This design was run with modified .lib files in place of the original ASAP7 PDK's. Gate delays, capacitances and power were changed (see the excerpt below), so these are not the results of the original ASAP7. The PDK's .lef, .gds and wire RC files are unchanged.

### config.mk
export PLATFORM = asap7
export DESIGN_NAME = gpio_input_port_flat
export DESIGN_NICKNAME = d
export VERILOG_FILES = /design/src/rtl/gpio_pkg.sv /design/src/rtl/gpio_input_port_if.sv /design/src/rtl/gpio_debounce_bit.sv /design/src/rtl/gpio_input_port.sv /design/src/flat_wrapper.sv
export SDC_FILE = /design/constraint.sdc
export NUM_CORES = 1
export LEC_CHECK = 0
export ABC_AREA = 0
export BUFFER_PORTS_ARGS = -buffer_cell BUFx2_ASAP7_75t_R
export CORE_UTILIZATION = 46
export CORNER = WC
export DETAILED_ROUTE_END_ITERATION = 8
export GPL_TIMING_DRIVEN = 0
export PLACE_DENSITY = 0.78
export SLEW_MARGIN = 5
export SYNTH_ARGS = -nofsm -noshare
export SYNTH_HDL_FRONTEND = slang
export SYNTH_SLANG_ARGS = --single-unit
export WC_NLDM_LIB_FILES = /design/modified/asap7sc7p5t_AO_RVT_SS_nldm_211120.lib /design/modified/asap7sc7p5t_INVBUF_RVT_SS_nldm_220122.lib /design/modified/asap7sc7p5t_OA_RVT_SS_nldm_211120.lib /design/modified/asap7sc7p5t_SIMPLE_RVT_SS_nldm_211120.lib /design/modified/asap7sc7p5t_SEQ_RVT_SS_nldm_220123.lib
### constraint.sdc
# times in ps, capacitances in fF
create_clock -name clk -period 390 [get_ports clk]
set_input_delay 78 -clock clk [delete_from_list [all_inputs] [get_ports clk]]
set_output_delay 78 -clock clk [all_outputs]
set_load 2 [all_outputs]
### src/rtl/gpio_pkg.sv
// rtl/gpio_pkg.sv - register word offsets shared by the GPIO input port
package gpio_pkg;

  localparam int GPIO_DATA = 0;
  localparam int GPIO_RISE = 1;
  localparam int GPIO_FALL = 2;
  localparam int GPIO_MASK = 3;

endpackage

### src/rtl/gpio_input_port_if.sv
// rtl/gpio_input_port_if.sv - word-addressed register bus between core and GPIO input port
interface gpio_input_port_if #(
  parameter int DATA_WIDTH = 32,
  parameter int ADDR_WIDTH = 8
) ();

  logic [ADDR_WIDTH-1:0] addr;
  logic                  rd_en;
  logic                  wr_en;
  logic [DATA_WIDTH-1:0] wr_data;
  logic [DATA_WIDTH-1:0] rd_data;
  logic                  rd_valid;

  modport master (
    output addr, rd_en, wr_en, wr_data,
    input  rd_data, rd_valid
  );

  modport slave (
    input  addr, rd_en, wr_en, wr_data,
    output rd_data, rd_valid
  );

endinterface

### src/rtl/gpio_debounce_bit.sv
// rtl/gpio_debounce_bit.sv - two-stage synchroniser, debounce counter and edge pulses for one pin
module gpio_debounce_bit #(
  parameter int DEBOUNCE_CYCLES = 50000
) (
  input  logic clk,
  input  logic reset,
  input  logic pin_in,
  output logic level,
  output logic rise,
  output logic fall
);

  localparam int CW = $clog2(DEBOUNCE_CYCLES);
  localparam logic [CW-1:0] CNT_LAST = CW'(DEBOUNCE_CYCLES - 1);

  logic          sync1_q, sync1_d;
  logic          sync2_q, sync2_d;
  logic          level_q, level_d;
  logic [CW-1:0] cnt_q, cnt_d;
  logic          toggle;

  always_comb begin
    sync1_d = pin_in;
    sync2_d = sync1_q;
    level_d = level_q;
    cnt_d   = '0;
    toggle  = 1'b0;
    // Any sample that agrees with the accepted level restarts the stability count.
    if (sync2_q != level_q) begin
      if (cnt_q == CNT_LAST) begin
        toggle  = 1'b1;
        level_d = ~level_q;
      end else begin
        cnt_d = cnt_q + CW'(1);
      end
    end
  end

  always_ff @(posedge clk) begin
    if (!reset) begin
      sync1_q <= 1'b0;
      sync2_q <= 1'b0;
      level_q <= 1'b0;
      cnt_q   <= '0;
    end else begin
      sync1_q <= sync1_d;
      sync2_q <= sync2_d;
      level_q <= level_d;
      cnt_q   <= cnt_d;
    end
  end

  assign level = level_q;
  assign rise  = toggle & ~level_q;
  assign fall  = toggle & level_q;

endmodule

### src/rtl/gpio_input_port.sv
// rtl/gpio_input_port.sv - debounced GPIO inputs with sticky W1C edge flags, edge mask and irq
module gpio_input_port
  import gpio_pkg::*;
#(
  parameter int DATA_WIDTH      = 32,
  parameter int ADDR_WIDTH      = 8,
  parameter int GPIO_WIDTH      = 8,
  parameter int DEBOUNCE_CYCLES = 50000
) (
  input  logic                  clk,
  input  logic                  reset,
  input  logic [GPIO_WIDTH-1:0] gpio_in,
  gpio_input_port_if.slave      bus,
  output logic                  irq
);

  logic [GPIO_WIDTH-1:0] level, rise_p, fall_p;

  for (genvar i = 0; i < GPIO_WIDTH; i++) begin : g_bit
    gpio_debounce_bit #(
      .DEBOUNCE_CYCLES(DEBOUNCE_CYCLES)
    ) u_bit (
      .clk   (clk),
      .reset (reset),
      .pin_in(gpio_in[i]),
      .level (level[i]),
      .rise  (rise_p[i]),
      .fall  (fall_p[i])
    );
  end

  logic [GPIO_WIDTH-1:0] rise_q, rise_d;
  logic [GPIO_WIDTH-1:0] fall_q, fall_d;
  logic [GPIO_WIDTH-1:0] mask_q, mask_d;
  logic [DATA_WIDTH-1:0] rd_data_q, rd_data_d;
  logic                  rd_valid_q, rd_valid_d;
  logic                  irq_q, irq_d;
  logic [GPIO_WIDTH-1:0] wr_bits, rise_clr, fall_clr;

  always_comb begin
    wr_bits  = bus.wr_data[GPIO_WIDTH-1:0];
    rise_clr = '0;
    fall_clr = '0;
    mask_d   = mask_q;
    if (bus.wr_en) begin
      if (bus.addr == ADDR_WIDTH'(GPIO_RISE)) rise_clr = wr_bits;
      if (bus.addr == ADDR_WIDTH'(GPIO_FALL)) fall_clr = wr_bits;
      if (bus.addr == ADDR_WIDTH'(GPIO_MASK)) mask_d   = wr_bits;
    end
    // OR-ing the new pulse after the clear lets a fresh edge survive a same-cycle W1C.
    rise_d = (rise_q & ~rise_clr) | rise_p;
    fall_d = (fall_q & ~fall_clr) | fall_p;
    irq_d  = |((rise_q | fall_q) & mask_q);

    rd_valid_d = bus.rd_en;
    rd_data_d  = rd_data_q;
    if (bus.rd_en) begin
      case (bus.addr)
        ADDR_WIDTH'(GPIO_DATA): rd_data_d = DATA_WIDTH'(level);
        ADDR_WIDTH'(GPIO_RISE): rd_data_d = DATA_WIDTH'(rise_q);
        ADDR_WIDTH'(GPIO_FALL): rd_data_d = DATA_WIDTH'(fall_q);
        ADDR_WIDTH'(GPIO_MASK): rd_data_d = DATA_WIDTH'(mask_q);
        default:                rd_data_d = '0;
      endcase
    end
  end

  always_ff @(posedge clk) begin
    if (!reset) begin
      rise_q     <= '0;
      fall_q     <= '0;
      mask_q     <= '0;
      rd_data_q  <= '0;
      rd_valid_q <= 1'b0;
      irq_q      <= 1'b0;
    end else begin
      rise_q     <= rise_d;
      fall_q     <= fall_d;
      mask_q     <= mask_d;
      rd_data_q  <= rd_data_d;
      rd_valid_q <= rd_valid_d;
      irq_q      <= irq_d;
    end
  end

  assign bus.rd_data  = rd_data_q;
  assign bus.rd_valid = rd_valid_q;
  assign irq          = irq_q;

endmodule

### src/flat_wrapper.sv
// flat-port wrapper written by rule: the top's interface ports become plain ports
module gpio_input_port_flat import gpio_pkg::*;
#(
  parameter int DATA_WIDTH      = 32,
  parameter int ADDR_WIDTH      = 8,
  parameter int GPIO_WIDTH      = 8,
  parameter int DEBOUNCE_CYCLES = 50000
)
  (clk, reset, gpio_in, irq, bus_addr, bus_rd_en, bus_wr_en, bus_wr_data, bus_rd_data, bus_rd_valid);
  gpio_input_port_if #(.DATA_WIDTH(DATA_WIDTH), .ADDR_WIDTH(ADDR_WIDTH)) bus_i ();
  input  logic clk;
  input  logic reset;
  input  logic [GPIO_WIDTH-1:0] gpio_in;
  output logic irq;
  input wire logic [$bits(bus_i.addr)-1:0] bus_addr;
  input wire logic [$bits(bus_i.rd_en)-1:0] bus_rd_en;
  input wire logic [$bits(bus_i.wr_en)-1:0] bus_wr_en;
  input wire logic [$bits(bus_i.wr_data)-1:0] bus_wr_data;
  output wire logic [$bits(bus_i.rd_data)-1:0] bus_rd_data;
  output wire logic [$bits(bus_i.rd_valid)-1:0] bus_rd_valid;
  assign bus_i.addr = bus_addr;
  assign bus_i.rd_en = bus_rd_en;
  assign bus_i.wr_en = bus_wr_en;
  assign bus_i.wr_data = bus_wr_data;
  assign bus_rd_data = bus_i.rd_data;
  assign bus_rd_valid = bus_i.rd_valid;
  gpio_input_port #(.DATA_WIDTH(DATA_WIDTH), .ADDR_WIDTH(ADDR_WIDTH), .GPIO_WIDTH(GPIO_WIDTH), .DEBOUNCE_CYCLES(DEBOUNCE_CYCLES)) u_core (.clk(clk), .reset(reset), .gpio_in(gpio_in), .bus(bus_i), .irq(irq));
endmodule
### asap7_excerpts/config.mk
# Some lines of asap7/config.mk
# A value set with ?= is a default, which the design's own settings replace.
export DONT_USE_CELLS          = *x1p*_ASAP7* *xp*_ASAP7*
export DONT_USE_CELLS          += SDF* ICG*
export PLACE_DENSITY ?= 0.60
export MIN_ROUTING_LAYER       ?= M2
export MIN_CLK_ROUTING_LAYER   ?= M4
export MAX_ROUTING_LAYER       ?= M7
### asap7_excerpts/tech.lef
# Some lines of asap7/lef/asap7_tech_1x_201209.lef
LAYER M2
  TYPE ROUTING ;
  DIRECTION HORIZONTAL ;
  WIDTH 0.018 ;
  PITCH 0.045 0.036 ;
END M2
LAYER M3
  TYPE ROUTING ;
  DIRECTION VERTICAL ;
  PITCH 0.036 ;
  WIDTH 0.018 ;
END M3
LAYER M4
  TYPE ROUTING ;
  DIRECTION HORIZONTAL ;
  PITCH 0.048 ;
  WIDTH 0.024 ;
END M4
LAYER M5
  TYPE ROUTING ;
  DIRECTION VERTICAL ;
  PITCH 0.048 ;
  WIDTH 0.024 ;
END M5
LAYER M6
  TYPE ROUTING ;
  DIRECTION HORIZONTAL ;
  PITCH 0.064 ;
  WIDTH 0.032 ;
END M6
LAYER M7
  TYPE ROUTING ;
  DIRECTION VERTICAL ;
  PITCH 0.064 ;
  WIDTH 0.032 ;
  TYPE ROUTING ;
  DIRECTION VERTICAL ;
END M7
# Some lines of asap7/lef/asap7sc7p5t_28_R_1x_220121a.lef
SITE asap7sc7p5t
  CLASS CORE ;
  SIZE 0.054 BY 0.270 ;
END asap7sc7p5t
### asap7_excerpts/setRC.tcl
# Some lines of asap7/setRC.tcl
# Resistance in kohm and capacitance in fF, per um of wire. Final timing uses extracted values instead.
set_layer_rc -layer M2 -resistance 4.62311E-02 -capacitance 1.84542E-01
set_layer_rc -layer M3 -resistance 3.63251E-02 -capacitance 1.53955E-01
set_layer_rc -layer M4 -resistance 2.03083E-02 -capacitance 1.89434E-01
set_layer_rc -layer M5 -resistance 1.93005E-02 -capacitance 1.71593E-01
set_layer_rc -layer M6 -resistance 1.18619E-02 -capacitance 1.76146E-01
set_layer_rc -layer M7 -resistance 1.25311E-02 -capacitance 1.47030E-01
set_wire_rc -signal -resistance 3.23151E-02 -capacitance 1.73323E-01
set_wire_rc -clock -resistance 5.13971E-02 -capacitance 1.44549E-01
### asap7_excerpts/modified/cells.lib
/* Modified .lib (not the original ASAP7 values) */
/* Excerpt of the modified library that the flow read. Cells: for some kinds of gate, the type with
   the most instances after synthesis (run 1). It also covers part of the worst setup path after
   layout (run 1). Delay tables are given for some arcs of that path, cut to the rows and columns
   near its slews and loads. Of an arc's conditions, only those that set its delay on the path are
   kept. Further tables are examples, with their first few index points only. Units and nominal
   conditions, the same in each file, are given once. Everything else is left out. */
/* /design/modified/asap7sc7p5t_AO_RVT_SS_nldm_211120.lib (modified) */
library (asap7sc7p5t_AO_RVT_SS_nldm_211120) {
  delay_model : table_lookup;
  capacitive_load_unit (1,ff);
  leakage_power_unit : "1pW";
  time_unit : "1ps";
  voltage_unit : "1V";
  nom_voltage : 0.63;
  lu_table_template (delay_template_7x7_x1) {
    variable_1 : input_net_transition;
    variable_2 : total_output_net_capacitance;
  }
  cell (AO21x1_ASAP7_75t_R) {
    area : 0.08748;
    leakage_power () {
      value : 941.386;
    }
    pin (Y) {
      direction : output;
      function : "(A1 * A2) + (B)";
      max_capacitance : 46.08;
      timing () {
        related_pin : "A1";
        timing_sense : positive_unate;
        timing_type : combinational;
        cell_rise (delay_template_7x7_x1) {
          index_1 ("5, 10");
          index_2 ("0.72, 1.44");
          values ( \
            "21.3414, 25.8828", \
            "22.4336, 26.9776" \
          );
        }
      }
    }
    pin (A1) {
      direction : input;
      capacitance : 0.663713;
      rise_capacitance : 0.663713;
      fall_capacitance : 0.654107;
    }
    pin (A2) {
      direction : input;
      capacitance : 0.681445;
      rise_capacitance : 0.681138;
      fall_capacitance : 0.681445;
    }
    pin (B) {
      direction : input;
      capacitance : 0.682592;
      rise_capacitance : 0.67769;
      fall_capacitance : 0.682592;
    }
  }
}
/* /design/modified/asap7sc7p5t_INVBUF_RVT_SS_nldm_220122.lib (modified) */
library (asap7sc7p5t_INVBUF_RVT_SS_nldm_211120) {
  lu_table_template (delay_template_7x7_x1) {
    variable_1 : input_net_transition;
    variable_2 : total_output_net_capacitance;
  }
  cell (BUFx2_ASAP7_75t_R) {
    area : 0.0729;
    leakage_power () {
      value : 961.809;
    }
    pin (Y) {
      direction : output;
      function : "A";
      max_capacitance : 92.16;
      timing () {
        related_pin : "A";
        timing_sense : positive_unate;
        timing_type : combinational;
        cell_rise (delay_template_7x7_x1) {
          index_1 ("5, 10, 20");
          index_2 ("1.44, 2.88, 5.76");
          values ( \
            "28.0682, 34.1605, 45.2702", \
            "30.2498, 36.3694, 47.3648", \
            "34.3815, 40.446, 51.5659" \
          );
        }
      }
    }
    pin (A) {
      direction : input;
      capacitance : 0.744555;
      rise_capacitance : 0.744555;
      fall_capacitance : 0.744371;
    }
  }
  cell (INVx1_ASAP7_75t_R) {
    area : 0.04374;
    leakage_power () {
      value : 240.434;
    }
    pin (Y) {
      direction : output;
      function : "!A";
      max_capacitance : 46.08;
      timing () {
        related_pin : "A";
        timing_sense : negative_unate;
        timing_type : combinational;
        cell_rise (delay_template_7x7_x1) {
          index_1 ("5, 10, 20");
          index_2 ("0.72, 1.44, 2.88");
          values ( \
            "7.65074, 11.2599, 18.3866", \
            "9.01323, 12.6473, 19.7821", \
            "11.7117, 15.4222, 22.573" \
          );
        }
      }
    }
    pin (A) {
      direction : input;
      capacitance : 0.648218;
      rise_capacitance : 0.648218;
      fall_capacitance : 0.647485;
    }
  }
}
/* /design/modified/asap7sc7p5t_OA_RVT_SS_nldm_211120.lib (modified) */
library (asap7sc7p5t_OA_RVT_SS_nldm_211120) {
  lu_table_template (delay_template_7x7_x1) {
    variable_1 : input_net_transition;
    variable_2 : total_output_net_capacitance;
  }
  power_lut_template (power_template_7x7_x1) {
    variable_1 : input_transition_time;
    variable_2 : total_output_net_capacitance;
  }
  cell (OAI21x1_ASAP7_75t_R) {
    area : 0.11664;
    leakage_power () {
      value : 1164.62;
    }
    pin (Y) {
      direction : output;
      function : "(!A1 * !A2) + (!B)";
      max_capacitance : 46.08;
      timing () {
        related_pin : "A1";
        timing_sense : negative_unate;
        timing_type : combinational;
        cell_rise (delay_template_7x7_x1) {
          index_1 ("5, 10");
          index_2 ("0.72, 1.44, 2.88");
          values ( \
            "10.5785, 13.8518, 20.298", \
            "11.566, 14.8238, 21.3163" \
          );
        }
      }
      internal_power () {
        related_pin : "B";
        when : "(!A1 * A2)";
        rise_power (power_template_7x7_x1) {
          index_1 ("5, 10");
          index_2 ("0.72, 1.44, 2.88");
          values ( \
            "0.200441, 0.202949, 0.20515", \
            "0.196878, 0.199381, 0.202929" \
          );
        }
      }
    }
    pin (A1) {
      direction : input;
      capacitance : 1.16191;
      rise_capacitance : 1.16191;
      fall_capacitance : 1.15088;
    }
    pin (A2) {
      direction : input;
      capacitance : 0.988035;
      rise_capacitance : 0.988035;
      fall_capacitance : 0.985924;
    }
    pin (B) {
      direction : input;
      capacitance : 1.31934;
      rise_capacitance : 1.3183;
      fall_capacitance : 1.31934;
    }
  }
}
/* /design/modified/asap7sc7p5t_SIMPLE_RVT_SS_nldm_211120.lib (modified) */
library (asap7sc7p5t_SIMPLE_RVT_SS_nldm_211120) {
  lu_table_template (delay_template_7x7_x1) {
    variable_1 : input_net_transition;
    variable_2 : total_output_net_capacitance;
  }
  power_lut_template (power_template_7x7_x1) {
    variable_1 : input_transition_time;
    variable_2 : total_output_net_capacitance;
  }
  cell (AND3x1_ASAP7_75t_R) {
    area : 0.08748;
    leakage_power () {
      value : 678.51;
    }
    pin (Y) {
      direction : output;
      function : "(A * B * C)";
      max_capacitance : 46.08;
      timing () {
        related_pin : "C";
        timing_sense : positive_unate;
        timing_type : combinational;
        cell_rise (delay_template_7x7_x1) {
          index_1 ("10, 20");
          index_2 ("0.72, 1.44");
          values ( \
            "32.5497, 37.9753", \
            "34.4617, 39.8622" \
          );
        }
      }
      internal_power () {
        related_pin : "C";
        rise_power (power_template_7x7_x1) {
          index_1 ("5, 10");
          index_2 ("0.72, 1.44, 2.88");
          values ( \
            "0.080771, 0.0837725, 0.0868587", \
            "0.0788434, 0.0817782, 0.0848613" \
          );
        }
      }
    }
    pin (A) {
      direction : input;
      capacitance : 0.823002;
      rise_capacitance : 0.820569;
      fall_capacitance : 0.823002;
    }
    pin (B) {
      direction : input;
      capacitance : 0.766699;
      rise_capacitance : 0.766699;
      fall_capacitance : 0.752976;
    }
    pin (C) {
      direction : input;
      capacitance : 0.765514;
      rise_capacitance : 0.765514;
      fall_capacitance : 0.749139;
    }
  }
  cell (NAND2x1_ASAP7_75t_R) {
    area : 0.08748;
    leakage_power () {
      value : 632.338;
    }
    pin (Y) {
      direction : output;
      function : "(!A) + (!B)";
      max_capacitance : 46.08;
      timing () {
        related_pin : "A";
        timing_sense : negative_unate;
        timing_type : combinational;
        cell_rise (delay_template_7x7_x1) {
          index_1 ("5, 10");
          index_2 ("0.72, 1.44, 2.88");
          values ( \
            "12.3789, 16.3041, 23.989", \
            "13.7386, 17.6975, 25.4143" \
          );
        }
      }
    }
    pin (A) {
      direction : input;
      capacitance : 1.00814;
      rise_capacitance : 1.00814;
      fall_capacitance : 0.972738;
    }
    pin (B) {
      direction : input;
      capacitance : 1.00764;
      rise_capacitance : 1.00754;
      fall_capacitance : 1.00764;
    }
  }
  cell (NOR2x1_ASAP7_75t_R) {
    area : 0.08748;
    leakage_power () {
      value : 825.043;
    }
    pin (Y) {
      direction : output;
      function : "(!A * !B)";
      max_capacitance : 46.08;
      timing () {
        related_pin : "A";
        timing_sense : negative_unate;
        timing_type : combinational;
        cell_rise (delay_template_7x7_x1) {
          index_1 ("5, 10");
          index_2 ("0.72, 1.44");
          values ( \
            "10.4585, 13.9461", \
            "11.6826, 15.196" \
          );
        }
      }
    }
    pin (A) {
      direction : input;
      capacitance : 1.09064;
      rise_capacitance : 1.05919;
      fall_capacitance : 1.09064;
    }
    pin (B) {
      direction : input;
      capacitance : 1.10856;
      rise_capacitance : 1.10856;
      fall_capacitance : 1.10656;
    }
  }
  cell (OR3x1_ASAP7_75t_R) {
    area : 0.08748;
    leakage_power () {
      value : 817.183;
    }
    pin (Y) {
      direction : output;
      function : "(A) + (B) + (C)";
      max_capacitance : 46.08;
    }
    pin (A) {
      direction : input;
      capacitance : 0.58213;
      rise_capacitance : 0.58213;
      fall_capacitance : 0.581345;
    }
    pin (B) {
      direction : input;
      capacitance : 0.541557;
      rise_capacitance : 0.534568;
      fall_capacitance : 0.541557;
    }
    pin (C) {
      direction : input;
      capacitance : 0.542109;
      rise_capacitance : 0.532639;
      fall_capacitance : 0.542109;
    }
  }
  cell (OR4x2_ASAP7_75t_R) {
    area : 0.11664;
    pin (Y) {
      direction : output;
      function : "(A) + (B) + (C) + (D)";
      max_capacitance : 92.16;
      timing () {
        related_pin : "C";
        timing_sense : positive_unate;
        timing_type : combinational;
        cell_fall (delay_template_7x7_x1) {
          index_1 ("40, 80");
          index_2 ("2.88, 5.76");
          values ( \
            "90.6744, 103.16", \
            "98.1462, 110.548" \
          );
        }
      }
    }
    pin (A) {
      direction : input;
      capacitance : 0.585549;
      rise_capacitance : 0.585549;
      fall_capacitance : 0.582511;
    }
    pin (B) {
      direction : input;
      capacitance : 0.538234;
      rise_capacitance : 0.532124;
      fall_capacitance : 0.538234;
    }
    pin (C) {
      direction : input;
      capacitance : 0.53572;
      rise_capacitance : 0.528515;
      fall_capacitance : 0.53572;
    }
    pin (D) {
      direction : input;
      capacitance : 0.554682;
      rise_capacitance : 0.544776;
      fall_capacitance : 0.554682;
    }
  }
  cell (OR5x1_ASAP7_75t_R) {
    area : 0.11664;
    pin (Y) {
      direction : output;
      function : "(A) + (B) + (C) + (D) + (E)";
      max_capacitance : 46.08;
      timing () {
        related_pin : "C";
        timing_sense : positive_unate;
        timing_type : combinational;
        cell_fall (delay_template_7x7_x1) {
          index_1 ("40, 80");
          index_2 ("2.88, 5.76");
          values ( \
            "100.04, 119.73", \
            "107.156, 126.799" \
          );
        }
      }
    }
    pin (A) {
      direction : input;
      capacitance : 0.512041;
      rise_capacitance : 0.512041;
      fall_capacitance : 0.509835;
    }
    pin (B) {
      direction : input;
      capacitance : 0.460823;
      rise_capacitance : 0.454213;
      fall_capacitance : 0.460823;
    }
    pin (C) {
      direction : input;
      capacitance : 0.459186;
      rise_capacitance : 0.450581;
      fall_capacitance : 0.459186;
    }
    pin (D) {
      direction : input;
      capacitance : 0.460542;
      rise_capacitance : 0.450407;
      fall_capacitance : 0.460542;
    }
    pin (E) {
      direction : input;
      capacitance : 0.49997;
      rise_capacitance : 0.488786;
      fall_capacitance : 0.49997;
    }
  }
  cell (TIELOx1_ASAP7_75t_R) {
    area : 0.04374;
    leakage_power () {
      value : 1.10829;
    }
    pin (L) {
      direction : output;
      function : "0";
    }
  }
  cell (XOR2x2_ASAP7_75t_R) {
    area : 0.16038;
    leakage_power () {
      value : 2271.16;
    }
    pin (Y) {
      direction : output;
      function : "(A * !B) + (!A * B)";
      max_capacitance : 92.16;
      timing () {
        related_pin : "B";
        timing_sense : negative_unate;
        timing_type : combinational;
        when : "A";
        cell_rise (delay_template_7x7_x1) {
          index_1 ("20, 40, 80, 160");
          index_2 ("1.44, 2.88");
          values ( \
            "51.6929, 57.4966", \
            "58.1353, 63.9229", \
            "67.7429, 73.5159", \
            "81.331, 87.1695" \
          );
        }
      }
    }
    pin (A) {
      direction : input;
      capacitance : 0.948926;
      rise_capacitance : 0.877528;
      fall_capacitance : 0.948926;
    }
    pin (B) {
      direction : input;
      capacitance : 1.00929;
      rise_capacitance : 1.00929;
      fall_capacitance : 1.00033;
    }
  }
}
/* /design/modified/asap7sc7p5t_SEQ_RVT_SS_nldm_220123.lib (modified) */
library (asap7sc7p5t_SEQ_RVT_SS_nldm_220123) {
  lu_table_template (delay_template_7x7) {
    variable_1 : input_net_transition;
    variable_2 : total_output_net_capacitance;
  }
  power_lut_template (passive_power_template_7x1) {
    variable_1 : input_transition_time;
  }
  cell (DFFHQNx1_ASAP7_75t_R) {
    area : 0.2916;
    leakage_power () {
      value : 2235.25;
    }
    pin (QN) {
      direction : output;
      function : "IQN";
      max_capacitance : 46.08;
      timing () {
        related_pin : "CLK";
        timing_sense : non_unate;
        timing_type : rising_edge;
        cell_fall (delay_template_7x7) {
          index_1 ("20, 40");
          index_2 ("1.44, 2.88");
          values ( \
            "71.1039, 82.3539", \
            "76.9756, 88.2283" \
          );
        }
      }
    }
    pin (CLK) {
      direction : input;
      capacitance : 0.634226;
      rise_capacitance : 0.634125;
      fall_capacitance : 0.634226;
      internal_power () {
        when : "(!D * !QN)";
        fall_power (passive_power_template_7x1) {
          index_1 ("5, 10");
          values ( \
            "0.288833, 0.287487" \
          );
        }
      }
    }
    pin (D) {
      direction : input;
      capacitance : 0.745111;
      rise_capacitance : 0.745111;
      fall_capacitance : 0.736493;
    }
    ff (IQN,IQNN) {
      clocked_on : "CLK";
      next_state : "!D";
    }
  }
}
(results with the modified .lib)
---- Cells and area after synthesis (run 1), for the excerpt's cell types ----
cells by type
  library cell                   count  area (um^2)
  DFFHQNx1                       186    54.238
  AND3x1                         81     7.086
  INVx1                          75     3.280
  NAND2x1                        72     6.299
  OR3x1                          63     5.511
  OAI21x1                        62     7.232
  BUFx2                          53     3.864
  XOR2x2                         34     5.453
  NOR2x1                         24     2.100
  OR5x1                          17     1.983
  AO21x1                         17     1.487
  OR4x2                          5      0.583
  TIELOx1                        1      0.044
  types not in the excerpt (19)  261    27.819
  total                          951    126.977

---- Slew, load and delay along the final worst setup path (run 1) ----
With extracted wires. A load is pins plus wire; the timer also models wire resistance, so a delay can differ from the table's value at that load.
launch
  kind .................................... register -> register
  launch clock arrival .................... 175.6 ps
arcs
  library cell  pins     transitions  input wire delay (ps)  input transition (ps)  fanout  load (fF)  cell delay (ps)
  DFFHQNx1      CLK->QN  rise->fall   0.0                    35.7                   3       2.28       82.1
  OR5x1         C->Y     fall->fall   0.3                    42.8                   5       3.91       107.3
  OR4x2         C->Y     fall->fall   0.5                    66.7                   6       5.01       104.5
  XOR2x2        B->Y     fall->rise   0.8                    53.5                   1       0.81       58.9
  AND3x1        C->Y     rise->rise   0.1                    16.5                   1       0.90       35.1
end of the path
  arrival ................................. 565.3 ps
  data required time ...................... 542.8 ps
  slack ................................... -22.5 ps

(results with the modified .lib)
==> results.md, run 1 <==
- First-pass GRT wire length: 3.78 mm
- Async SR Flop Fraction: 0%
- Synth cell types: 32
- Max_slew headroom: 55.5%
- Slew Limit Fails: 0
- Tightest Pin Transition: 142 ps
- Fmax: 2420 MHz
- # diodes: 0
- Iter 0 DRT Violations: 197
- Vias in the first global route: 8281
- Std-Cell Core Area: between 200 and 300 µm²
- Total congestion overflow: 0
- CTS max path bufs: 2
- Reg-to-Reg End: u_core.g_bit[0].u_bit.cnt_q[12]
- Row count: 61
- Pwr Density: 5120 mW/mm²
- Ranking of synthesized cells by area: DFFHQNx1 (43%), OAI21x1 (5.7%), AND3x1 (5.6%), NAND2x1 (5.0%), OR3x1 (4.3%)
- Max-cap violation count: 0
- Flops & latches, synth: 186
- Worst Setup SP: u_core.g_bit[0].u_bit.cnt_q[2]
- Clock sink count: 186
- Routed wire length: 2.33 mm
- Placed Cells: ~1100
- Avg WL per Cell: 1.79 µm
- Input/output buffers: 36
- Hold Crit Class: in2reg
- Gpl congestion: 0.554
- Die width: 18.6 µm
- Crit path buffers/inverters: 0
- Most frequent cells after synthesis: DFFHQNx1 (186), AND3x1 (81), INVx1 (75)
- Worst path depth: 4
- WL M3: 1.14 mm
- Seq/Total Area, Yosys: 42.7%
- Crit path cell chain: OR5x1 -> OR4x2 -> XOR2x2 -> AND3x1
- M2 wire length: 937 µm
- Outcome: finished with violations
- Fin crit period: 412 ps
- Worst-path fanout max: 6
- Synth top area share: between 40% and 50%
- Predominant post-synthesis flop cell: DFFHQNx1
- Internal power: approximately 0.52 mW
- Reg2Reg Depth: 4
- Final Hold Fails: 0
- Vias: 9058
- Worst Skew: 13.7 ps
- Max VDD drop: 0.00307 V
- Vias/cell: just under 7
- Clk pwr share: 56.7%
- Comb pwr share: 6.6%
- Static leakage: 1230 nW
- DRC Markers: 0
- CP max stage delay: 107 ps
- Clock latency on the worst-skew pair: 178 ps
- H-tree levels: 4
- Synth Instances: 951
- M4 wire length: ~190 µm
- CP Launch Type: flop
- Critical Path End Type: flop
- Num CTS Buffers: 17
- Worst Setup Path Type: reg2reg
- CP max stage cell: OR5x1
- Ys Warns: 1
- Sequential power share: a little under two fifths
- Unrepaired setup endpoints after global routing: yes
- Net switching power figure: 0.258 mW
- TritonCTS clock tree: built
- R2r startpoint: u_core.g_bit[0].u_bit.cnt_q[2]
- Clock root cell: BUFx4
- Worst Setup EP: u_core.g_bit[0].u_bit.cnt_q[12]
- Worst slack, placed: -72.3 ps
- Critical path arrival: 565 ps
- Global Route Usage Sum: 8.21%
- Post-Syn Area: 127 µm²
- I/O Pins: 86
- # setup viols final: 16
- Failing checks: setup timing
- Final period util: 106%
- Largest net degree at the start of global routing: 17
- Post-DP HPWL: around 1.5 mm
- Switching share of total power: 33.0%
- Top delay family on crit path: simple AND/OR/NAND/NOR gates
- Die height: 18.6 µm
- Initial Utilization: 46.5%
- Layout cell share with drive strength beyond 1: 41.1%
- Area growth from synthesis to layout: 20.7%
- Dominant cell type by area after synthesis: DFFHQNx1
- Post-route ant nets: 0
- Drt first pass iters: 4
- Count leader, synth: DFFHQNx1
- Final nets: 1221
- Worst Slack Setup Final: -22.5 ps
- Fin cells: roughly 1300
- Synthesized area per cell: 0.134 µm²
- Worst path required time: 543 ps
- R2R setup slack: -22 ps
- Die area: 346 µm²
- Clock transition at path regs: between 30 and 40 ps
-- cells in the final DEF (no fill, tap or decap), drive strengths merged, types with 4 or more instances in the layout --
cell type / count
OR2: 24
NAND2: 72
AND2: 47
BUF: 263
AOI21: 5
OR3: 63
OA211: 43
AND5: 6
TIELO: 24
NOR3: 8
OR4: 47
XOR2: 34
OR5: 17
DFFHQN: 186
CKINVDC: 5
XNOR2: 4
NOR2: 24
AO21: 17
OA21: 37
AND3: 81
AND4: 26
INV: 81
OAI21: 62
-- power by group through the flow --
stage | clock (mW) | sequential (mW) | combinational, mW
after floorplan | 0 | 0.299 | 0.0298
after global placement | 0 | 0.300 | 0.0401
after detailed placement | 0 | 0.300 | 0.0403
after CTS | 0.446 | 0.287 | 0.0501
after global routing | 0.461 | 0.287 | 0.0544
final | 0.445 | 0.287 | 0.0520
-- cell type report --
| cell class | instances | area, µm² |
|---|---|---|
| well taps | 122 | 3.56 |
| fillers | 1282 | 120 |
| flip-flops and latches | 186 | 54.2 |
| repair buffers | 187 | 14.6 |
| clock inverters | 11 | 2.10 |
| clock buffers | 21 | 4.42 |
| tie cells | 24 | 1.05 |
| multi-input cells | 623 | 64.9 |
| plain buffers | 55 | 4.96 |
| inverters | 75 | 3.38 |
-- kinds of logic (layout without fill, tap and decap cells) --
kind of cell / Yosys count / after routing / share of synthesized area [%]
xor+xnor: 38 / 38 / 4.80
buf+inv: 141 / 349 / 6.80
other cells: 1 / 24 / 0.0344
compound gates: 168 / 168 / 14.9
flops: 186 / 186 / 42.7
simple gates: 417 / 417 / 30.8
-- per-stage QoR --
step	TNS [ps]	area, µm²	hold slack, ps	power (mW)	utilization (%)
after global placement	-3496	135	60.4	0.340	49.4
after detailed placement	-3673	135	60.8	0.340	49.4
final	-143	153	5.90	0.784	56.1
after floorplan	-792	129	60.3	0.329	-
after CTS	-294	150	2.38	0.783	55.1
after global routing	-365	153	0.0939	0.803	56.1
-- sequential cells by signal, summed over array words and instances, names as in the netlist --
| register | cells |
|---|---|
| u_core.bus.rd_valid | 1 |
| u_core.g_bit.u_bit.sync1_q | 8 |
| u_core.g_bit.u_bit.sync2_q | 8 |
| u_core.g_bit.u_bit.level | 8 |
| u_core.g_bit.u_bit.cnt_q | 128 |
| u_core.fall_q | 8 |
| u_core.irq | 1 |
| u_core.bus.rd_data | 8 |
| u_core.mask_q | 8 |
| u_core.rise_q | 8 |
-- worst reg2reg max path, delay by kind of cell (launching register included) --
family | cells | stage delay [ps]
and+or+nand+nor | 3 | 248
DFF | 1 | 82
xor gates and xnor gates | 1 | 60
-- how the worst min path moves through the flow --
stage / startpoint / end / slack, ps / cells past startpoint
finish: bus_wr_data[3] / u_core.fall_q[3] / 6 / 6
global route: bus_wr_data[3] / u_core.fall_q[3] / 0.09 / 6
CTS: bus_wr_data[6] / u_core.fall_q[6] / 2 / 6
detailed placement: u_core.g_bit[4].u_bit.sync1_q / u_core.g_bit[4].u_bit.sync2_q / 61 / 1
global placement: u_core.g_bit[7].u_bit.sync1_q / u_core.g_bit[7].u_bit.sync2_q / 60 / 1
floorplan: u_core.g_bit[0].u_bit.sync1_q / u_core.g_bit[0].u_bit.sync2_q / 60 / 1
-- repair_timing --
action,CTS,global route
cloned,2,2
hold endpoints to repair,40,2
pin swaps,38,32
setup endpoints to repair,96,88
hold buffers,46,2
gates resized for setup,25,30
setup buffers,75,24
-- layer usage --
| layer | track usage (%) | vias up | part of all wire (%) |
|---|---|---|---|
| M3 | 16.6 | 409 | 49 |
| M5 | 2.30 | 0 | 2.4 |
| M6 | 0 | 0 | 0 |
| M2 | 19.3 | 4866 | 40 |
| M1 | - | 3716 | - |
| M7 | 0 | - | 0 |
| M4 | 1.88 | 67 | 8.2 |
Note: power is estimated with default switching activity, not from simulation.
==> inputs of run 2 (changes only) <==
CORE_MARGIN = 1.2   (was unset)
PLACE_DENSITY = 0.77   (was 0.78)
(results with the modified .lib)
==> run 2 against run 1 <==
The flow still finishes with violations (setup timing). Clock power about the same. Non-clock buffer count increased by 6. Core utilization increased by 1.2 points. Critical path depth increased by 1.
==> results.md, run 2 (synthesized netlist as in run 1, its figures left out) <==
- Failing checks: setup timing
- Fin crit period: 406 ps (-6.60 ps)
- Worst path required time: 541 ps (about the same)
- Vias/cell: 6.97 (+0.34%)
- Multi-input gate area: 64.6 µm² (-0.45%)
- Slew Limit Fails: 0 (unchanged)
- Final nets: 1227 (+0.49%)
- Commonest non-fill, non-tap cells in the layout: BUFx2 (199), DFFHQNx1 (186), AND3x1 (81)
- Static leakage: 1240 nW (+0.42%)
- # diodes: 0 (unchanged)
- Most common cell after layout, fill and taps aside: BUFx2
- TritonCTS clock tree: built
- Hold slack final: 3.42 ps (-2.48 ps)
- Hold Crit Class: in2reg
- Fillers: 1287 (+0.39%)
- Largest register FFs: 128 (unchanged)
- DRC Markers: 0 (unchanged)
- Fmax: 2460 MHz (+1.6%)
- Final period util: 104% (-1.7 points)
- M2 wire length: 958 µm (+2.2%)
- M4 wire length: 192 µm (+0.52%)
- # setup viols final: 20 (+4)
- Clock latency on the worst-skew pair: 177 ps (about the same)
- Layout cell share with drive strength beyond 1: 41.2% (+0.045 points)
- Gpl congestion: 0.539 (-2.6%)
- Clock root cell: BUFx4
- Max-cap violation count: 0 (unchanged)
- CTS max path bufs: 2 (unchanged)
- Row count: 60 (-1.6%)
- CP Launch Type: flop
- Global Route Usage Sum: 7.81% (-0.40 points)
- Num CTS Buffers: 17 (unchanged)
- WL M3: 1.17 mm (+2.4%)
- Reg area: 54.2 µm² (unchanged)
- Critical Path End Type: flop
- Worst Setup Path Type: reg2reg
- Input/output buffers: 36 (unchanged)
- Pwr Density: 5100 mW/mm² (-0.37%)
- Crit path cell chain: OR5x1 -> BUFx3 -> OR3x1 -> XOR2x2 -> AND3x1
- CP max stage cell: OR5x1
- Drt first pass iters: 5 (+1)
- Initial Utilization: 47.4% (+0.93 points)
- Largest net degree at the start of global routing: 17 (unchanged)
- Worst slack, placed: -72.2 ps (+0.122 ps)
- Die width: 19.0 µm (+2.1%)
- Total congestion overflow: 0 (unchanged)
- Worst Slack Setup Final: -15.9 ps (+6.60 ps)
- Iter 0 DRT Violations: 223 (+13%)
- Max VDD drop: 0.00388 V (+26%)
- Unrepaired setup endpoints after global routing: yes
- Worst Skew: 14.3 ps (+0.591 ps)
- Critical path arrival: 557 ps (-8 ps)
- Clock sink count: 186 (unchanged)
- Setup TNS: -149 ps (-5.15 ps)
- First-pass GRT wire length: 3.81 mm (+0.98%)
- H-tree levels: 4 (unchanged)
- Std-Cell Core Area: 268 µm² (-2.0%)
- I/O Pins: 86 (unchanged)
- Avg WL per Cell: 1.81 µm (+1.3%)
- Max_slew headroom: 55.5% (about the same)
- Top Layer Used: M5
- CP max stage delay: 103 ps (-4 ps)
- Worst-path fanout max: 4 (-2)
- Area growth from synthesis to layout: 20.7% (about the same)
- Post-DP HPWL: 1.56 mm (+2.5%)
- Top delay family on crit path: simple AND/OR/NAND/NOR gates
- Die area: 362 µm² (+4.3%)
- Final Hold Fails: 0 (unchanged)
- Clock transition at path regs: 36 ps (about the same)
- Outcome: finished with violations
- Vias in the first global route: 8248 (-0.40%)
- Post-route ant nets: 0 (unchanged)
- Crit path buffers/inverters: 1 (+1)
- Routed wire length: 2.37 mm (+1.6%)
- Die height: 19.0 µm (+2.1%)
- Vias: 9117 (+0.65%)
- Largest Register: u_core.g_bit.u_bit.cnt_q
- Tightest Pin Transition: 142 ps (+0.0441 ps)
[run 2: cell types whose count changed in the layout (fill, tap and decap cells not counted), moves of 2 or more]
cell          change
CKINVDCx8         +2
BUFx2             -2
CKINVDCx6p67      -2
BUFx3             +9
[run 2: area by class of cell]
class                      count  share of cell area, %
multi-input combinational    623                   42.1
sequential                   186                   35.4
timing repair buffer         193                   9.89
buffer                        55                   3.22
clock buffer                  21                   2.88
tap                          120                   2.28
inverter                      75                   2.21
clock inverter                11                   1.31
tie                           24                  0.685
[run 2: metal layers]
layer,track usage [%],vias up
M7,0,-
M6,0,0
M5,1.59,0
M4,2.11,50
M3,15.7,438
M2,18.6,4900
M1,-,3729
[run 2: repair_timing]
item | CTS | global route
setup buffers | 71 | 38
hold buffers | 44 | 2
gates cloned | 2 | 0
gates resized for setup | 23 | 32
pin swaps | 36 | 42
setup endpoints to repair | 99 | 82
hold endpoints to repair | 40 | 8
[run 2: final timing paths]
| check | startpoint | endpoint | slack [ps] | depth (start not counted) |
|---|---|---|---|---|
| hold reg to reg | u_core.g_bit[5].u_bit.sync1_q | u_core.g_bit[5].u_bit.sync2_q | 50 | 1 |
| setup / recovery | u_core.g_bit[0].u_bit.cnt_q[3] | u_core.g_bit[0].u_bit.cnt_q[7] | -16 | 5 |
| hold / removal | bus_wr_data[2] | u_core.fall_q[2] | 3 | 6 |
| setup reg to reg | u_core.g_bit[0].u_bit.cnt_q[3] | u_core.g_bit[0].u_bit.cnt_q[7] | -16 | 5 |
[run 2: worst reg2reg max path, stage by stage (launching register included)]
cell and delay, ps:
DFFHQNx1 82, OR5x1 103, BUFx3 50, OR3x1 59
XOR2x2 53, AND3x1 34
[run 2: through the flow]
step / cells / cell area (µm²) / total power [mW] / util (%)
after detailed placement: 1130 / 135 / 0.340 / 50.4
after global placement: 1130 / 135 / 0.340 / 50.4
final: 1308 / 153 / 0.781 / 57.3
after global routing: 1308 / 153 / 0.800 / 57.3
after CTS: 1271 / 150 / 0.782 / 55.9
after floorplan: 974 / 129 / 0.329 / -
[run 2: where the power goes]
part	internal [mW]	switching, mW	total (mW)	leakage [nW]
clock network	0.215	0.227	0.442	52.8
logic	0.0241	0.0269	0.0518	849
registers	0.285	0.00234	0.287	336
total	0.524	0.256	0.781	1240
==> inputs of run 3 (changes only) <==
CORE_MARGIN = unset   (was 1.2)
(results with the modified .lib)
==> run 3 against run 2 <==
The flow still finishes with violations (setup timing). Core utilization is 1.3 points lower. Worst setup slack worse by 13 ps. Maximum frequency shrank 3.1%. Sequential power hardly changed. Sequential share of layout area is 0.094 points higher.
==> results.md, run 3 (synthesized netlist as in run 1, its figures left out) <==
- Iter 0 DRT Violations: 193 (-13%)
- Largest Register: u_core.g_bit.u_bit.cnt_q
- Worst path required time: 543 ps (+2 ps)
- Die height: 18.6 µm (-2.1%)
- Vias: 9037 (-0.88%)
- Unrepaired setup endpoints after global routing: yes
- # diodes: 0 (unchanged)
- Largest register FFs: 128 (unchanged)
- Slew Limit Fails: 0 (unchanged)
- Worst Slack Setup Final: -28.9 ps (-13.0 ps)
- M4 Use GR: 2.06% (-0.048 points)
- Std-Cell Core Area: 273 µm² (+2.0%)
- Post-DP HPWL: 1.53 mm (-1.8%)
- Area growth from synthesis to layout: 20.4%
- Fillers: 1326 (+3.0%)
- M3 Usage GRT: 16.7% (+0.96 points)
- Utilization after layout: 56.0% (-1.3 points)
- Setup TNS: -210 ps (-61.2 ps)
- Pwr Density: 4990 mW/mm² (-2.1%)
- Post-route ant nets: 0 (unchanged)
- CP Launch Type: flop
- First-pass GRT wire length: 3.78 mm (-0.73%)
- Vias in the first global route: 8334 (+1.0%)
- Critical path arrival: 572 ps (+15 ps)
- Tot Pwr: 0.763 mW (-2.4%)
- Max VDD drop: 0.00308 V (-20%)
- Drt first pass iters: 4 (-1)
- WL M3: 1.15 mm (-1.3%)
- Clock latency on the worst-skew pair: 179 ps (+3 ps)
- Num CTS Buffers: 17 (unchanged)
- GRT busiest layer: M2
- Vias/cell: 6.93 (-0.57%)
- Post-DP Area: 135 µm² (about the same)
- M2 wire length: 945 µm (-1.4%)
- # setup viols final: 18 (-10%)
- Fin crit period: 419 ps (+13.0 ps)
- Die width: 18.6 µm (-2.1%)
- DRC Markers: 0 (unchanged)
- Die area: 346 µm² (-4.2%)
- Layout cell share with drive strength beyond 1: 41.0% (-0.13 points)
- I/O Pins: 86 (unchanged)
- M4 wire length: 192 µm (unchanged)
- Global Route Usage Sum: 8.22% (+0.41 points)
- Final period util: 107% (+3.3 points)
- Crit path cell chain: OR5x1 -> BUFx3 -> OR3x1 -> XOR2x2 -> AND3x1
- CP max stage delay: 111 ps (+8 ps)
- TritonCTS clock tree: built
- Routed wire length: 2.34 mm (-1.2%)
- Fin cells: 1304 (-0.31%)
- Tightest Pin Transition: 147 ps (+5.10 ps)
- Gpl congestion: 0.557 (+3.2%)
- Outcome: finished with violations
- Placed Cells: 1132 (+0.18%)
- Multi-input gate area: 64.6 µm² (about the same)
- H-tree levels: 4 (unchanged)
- CTS max path bufs: 2 (unchanged)
- Largest net degree at the start of global routing: 17 (unchanged)
- Max-cap violation count: 0 (unchanged)
- Hold Crit Class: in2reg
- Final nets: 1221 (-0.49%)
- Clock root cell: BUFx4
- Final Hold Fails: 0 (unchanged)
- Worst Setup Path Type: reg2reg
- Worst-path fanout max: 5 (+1)
- Hold slack final: 4.05 ps (+0.625 ps)
- Most common cell after layout, fill and taps aside: BUFx2
- Input/output buffers: 36 (unchanged)
- Max_slew headroom: 53.9% (-1.6 points)
- Initial Utilization: 46.5% (-0.93 points)
- Clock transition at path regs: 37 ps (about the same)
- Static leakage: 1230 nW (-0.51%)
- Critical Path End Type: flop
- Fmax: 2390 MHz (-3.1%)
- Clock sink count: 186 (unchanged)
- Routing usage on M2: 19.6% (+1.0 points)
- Total congestion overflow: 0 (unchanged)
- CP max stage cell: OR5x1
- Commonest non-fill, non-tap cells in the layout: BUFx2 (199), DFFHQNx1 (186), AND3x1 (81)
- Failing checks: setup timing
- Avg WL per Cell: 1.79 µm (-0.92%)
- Worst Skew: 15.2 ps (+0.936 ps)
- Worst slack, placed: -74.1 ps (-1.95 ps)
- Reg area: 54.2 µm² (unchanged)
- Row count: 61 (+1.7%)
- Post-route cell area: 153 µm² (-0.27%)
run 3: cell types whose count changed in the layout (fill, tap and decap cells not counted), moves of 2 or more:
cell          previous run  this run
INVx2                    7        10
INVx1                   70        67
BUFx6f                  16        22
BUFx3                   30        19
BUFx12f                  6         4
CKINVDCx6p67             0         2
INVx4                    2         4
run 3: per-layer routing:
layer  vias to the layer above  part of all wire (%)
M6                           0                     0
M1                        3717                     -
M7                           -                     0
M3                         427                    49
M4                          48                   8.2
M5                           0                   1.9
M2                        4845                    40
run 3: final timing paths:
kind | startpoint | end | slack, ps | cells after the start
min reg2reg | u_core.g_bit[4].u_bit.sync1_q | u_core.g_bit[4].u_bit.sync2_q | 49 | 1
min | bus_wr_data[6] | u_core.fall_q[6] | 4 | 6
max | u_core.g_bit[0].u_bit.cnt_q[2] | u_core.g_bit[0].u_bit.cnt_q[7] | -29 | 5
max reg2reg | u_core.g_bit[0].u_bit.cnt_q[2] | u_core.g_bit[0].u_bit.cnt_q[7] | -29 | 5
run 3: repair_timing:
item                                    CTS  global route
endpoints found under the setup margin   98            72
gates resized for setup                  16            42
pin swaps                                39            35
cloned                                    0             1
hold buffers                             45             2
setup buffers                            69            33
hold endpoints to repair                 39             7
run 3: where the power goes:
| part | switching (mW) | internal [mW] | leakage [nW] |
|---|---|---|---|
| clock network | 0.228 | 0.195 | 48.2 |
| registers | 0.00235 | 0.285 | 336 |
| logic | 0.0269 | 0.0246 | 848 |
run 3: worst max-delay path: cells and delay by family, from the launching register on:
| kind | cells | cell delay [ps] |
|---|---|---|
| DFF | 1 | 83 |
| and+or+nand+nor | 3 | 203 |
| xor gates and xnor gates | 1 | 53 |
| buffers and inverters | 1 | 56 |
run 3: cell type report:
| cell class | count | share of cell area (%) |
|---|---|---|
| multi-input cells | 623 | 42.2 |
| flip-flops and latches | 186 | 35.5 |
| repair buffers | 186 | 9.63 |
| plain buffers | 56 | 3.38 |
| clock buffers | 19 | 2.55 |
| well taps | 122 | 2.33 |
| inverters | 75 | 2.22 |
| clock inverters | 13 | 1.49 |
| tie cells | 24 | 0.686 |
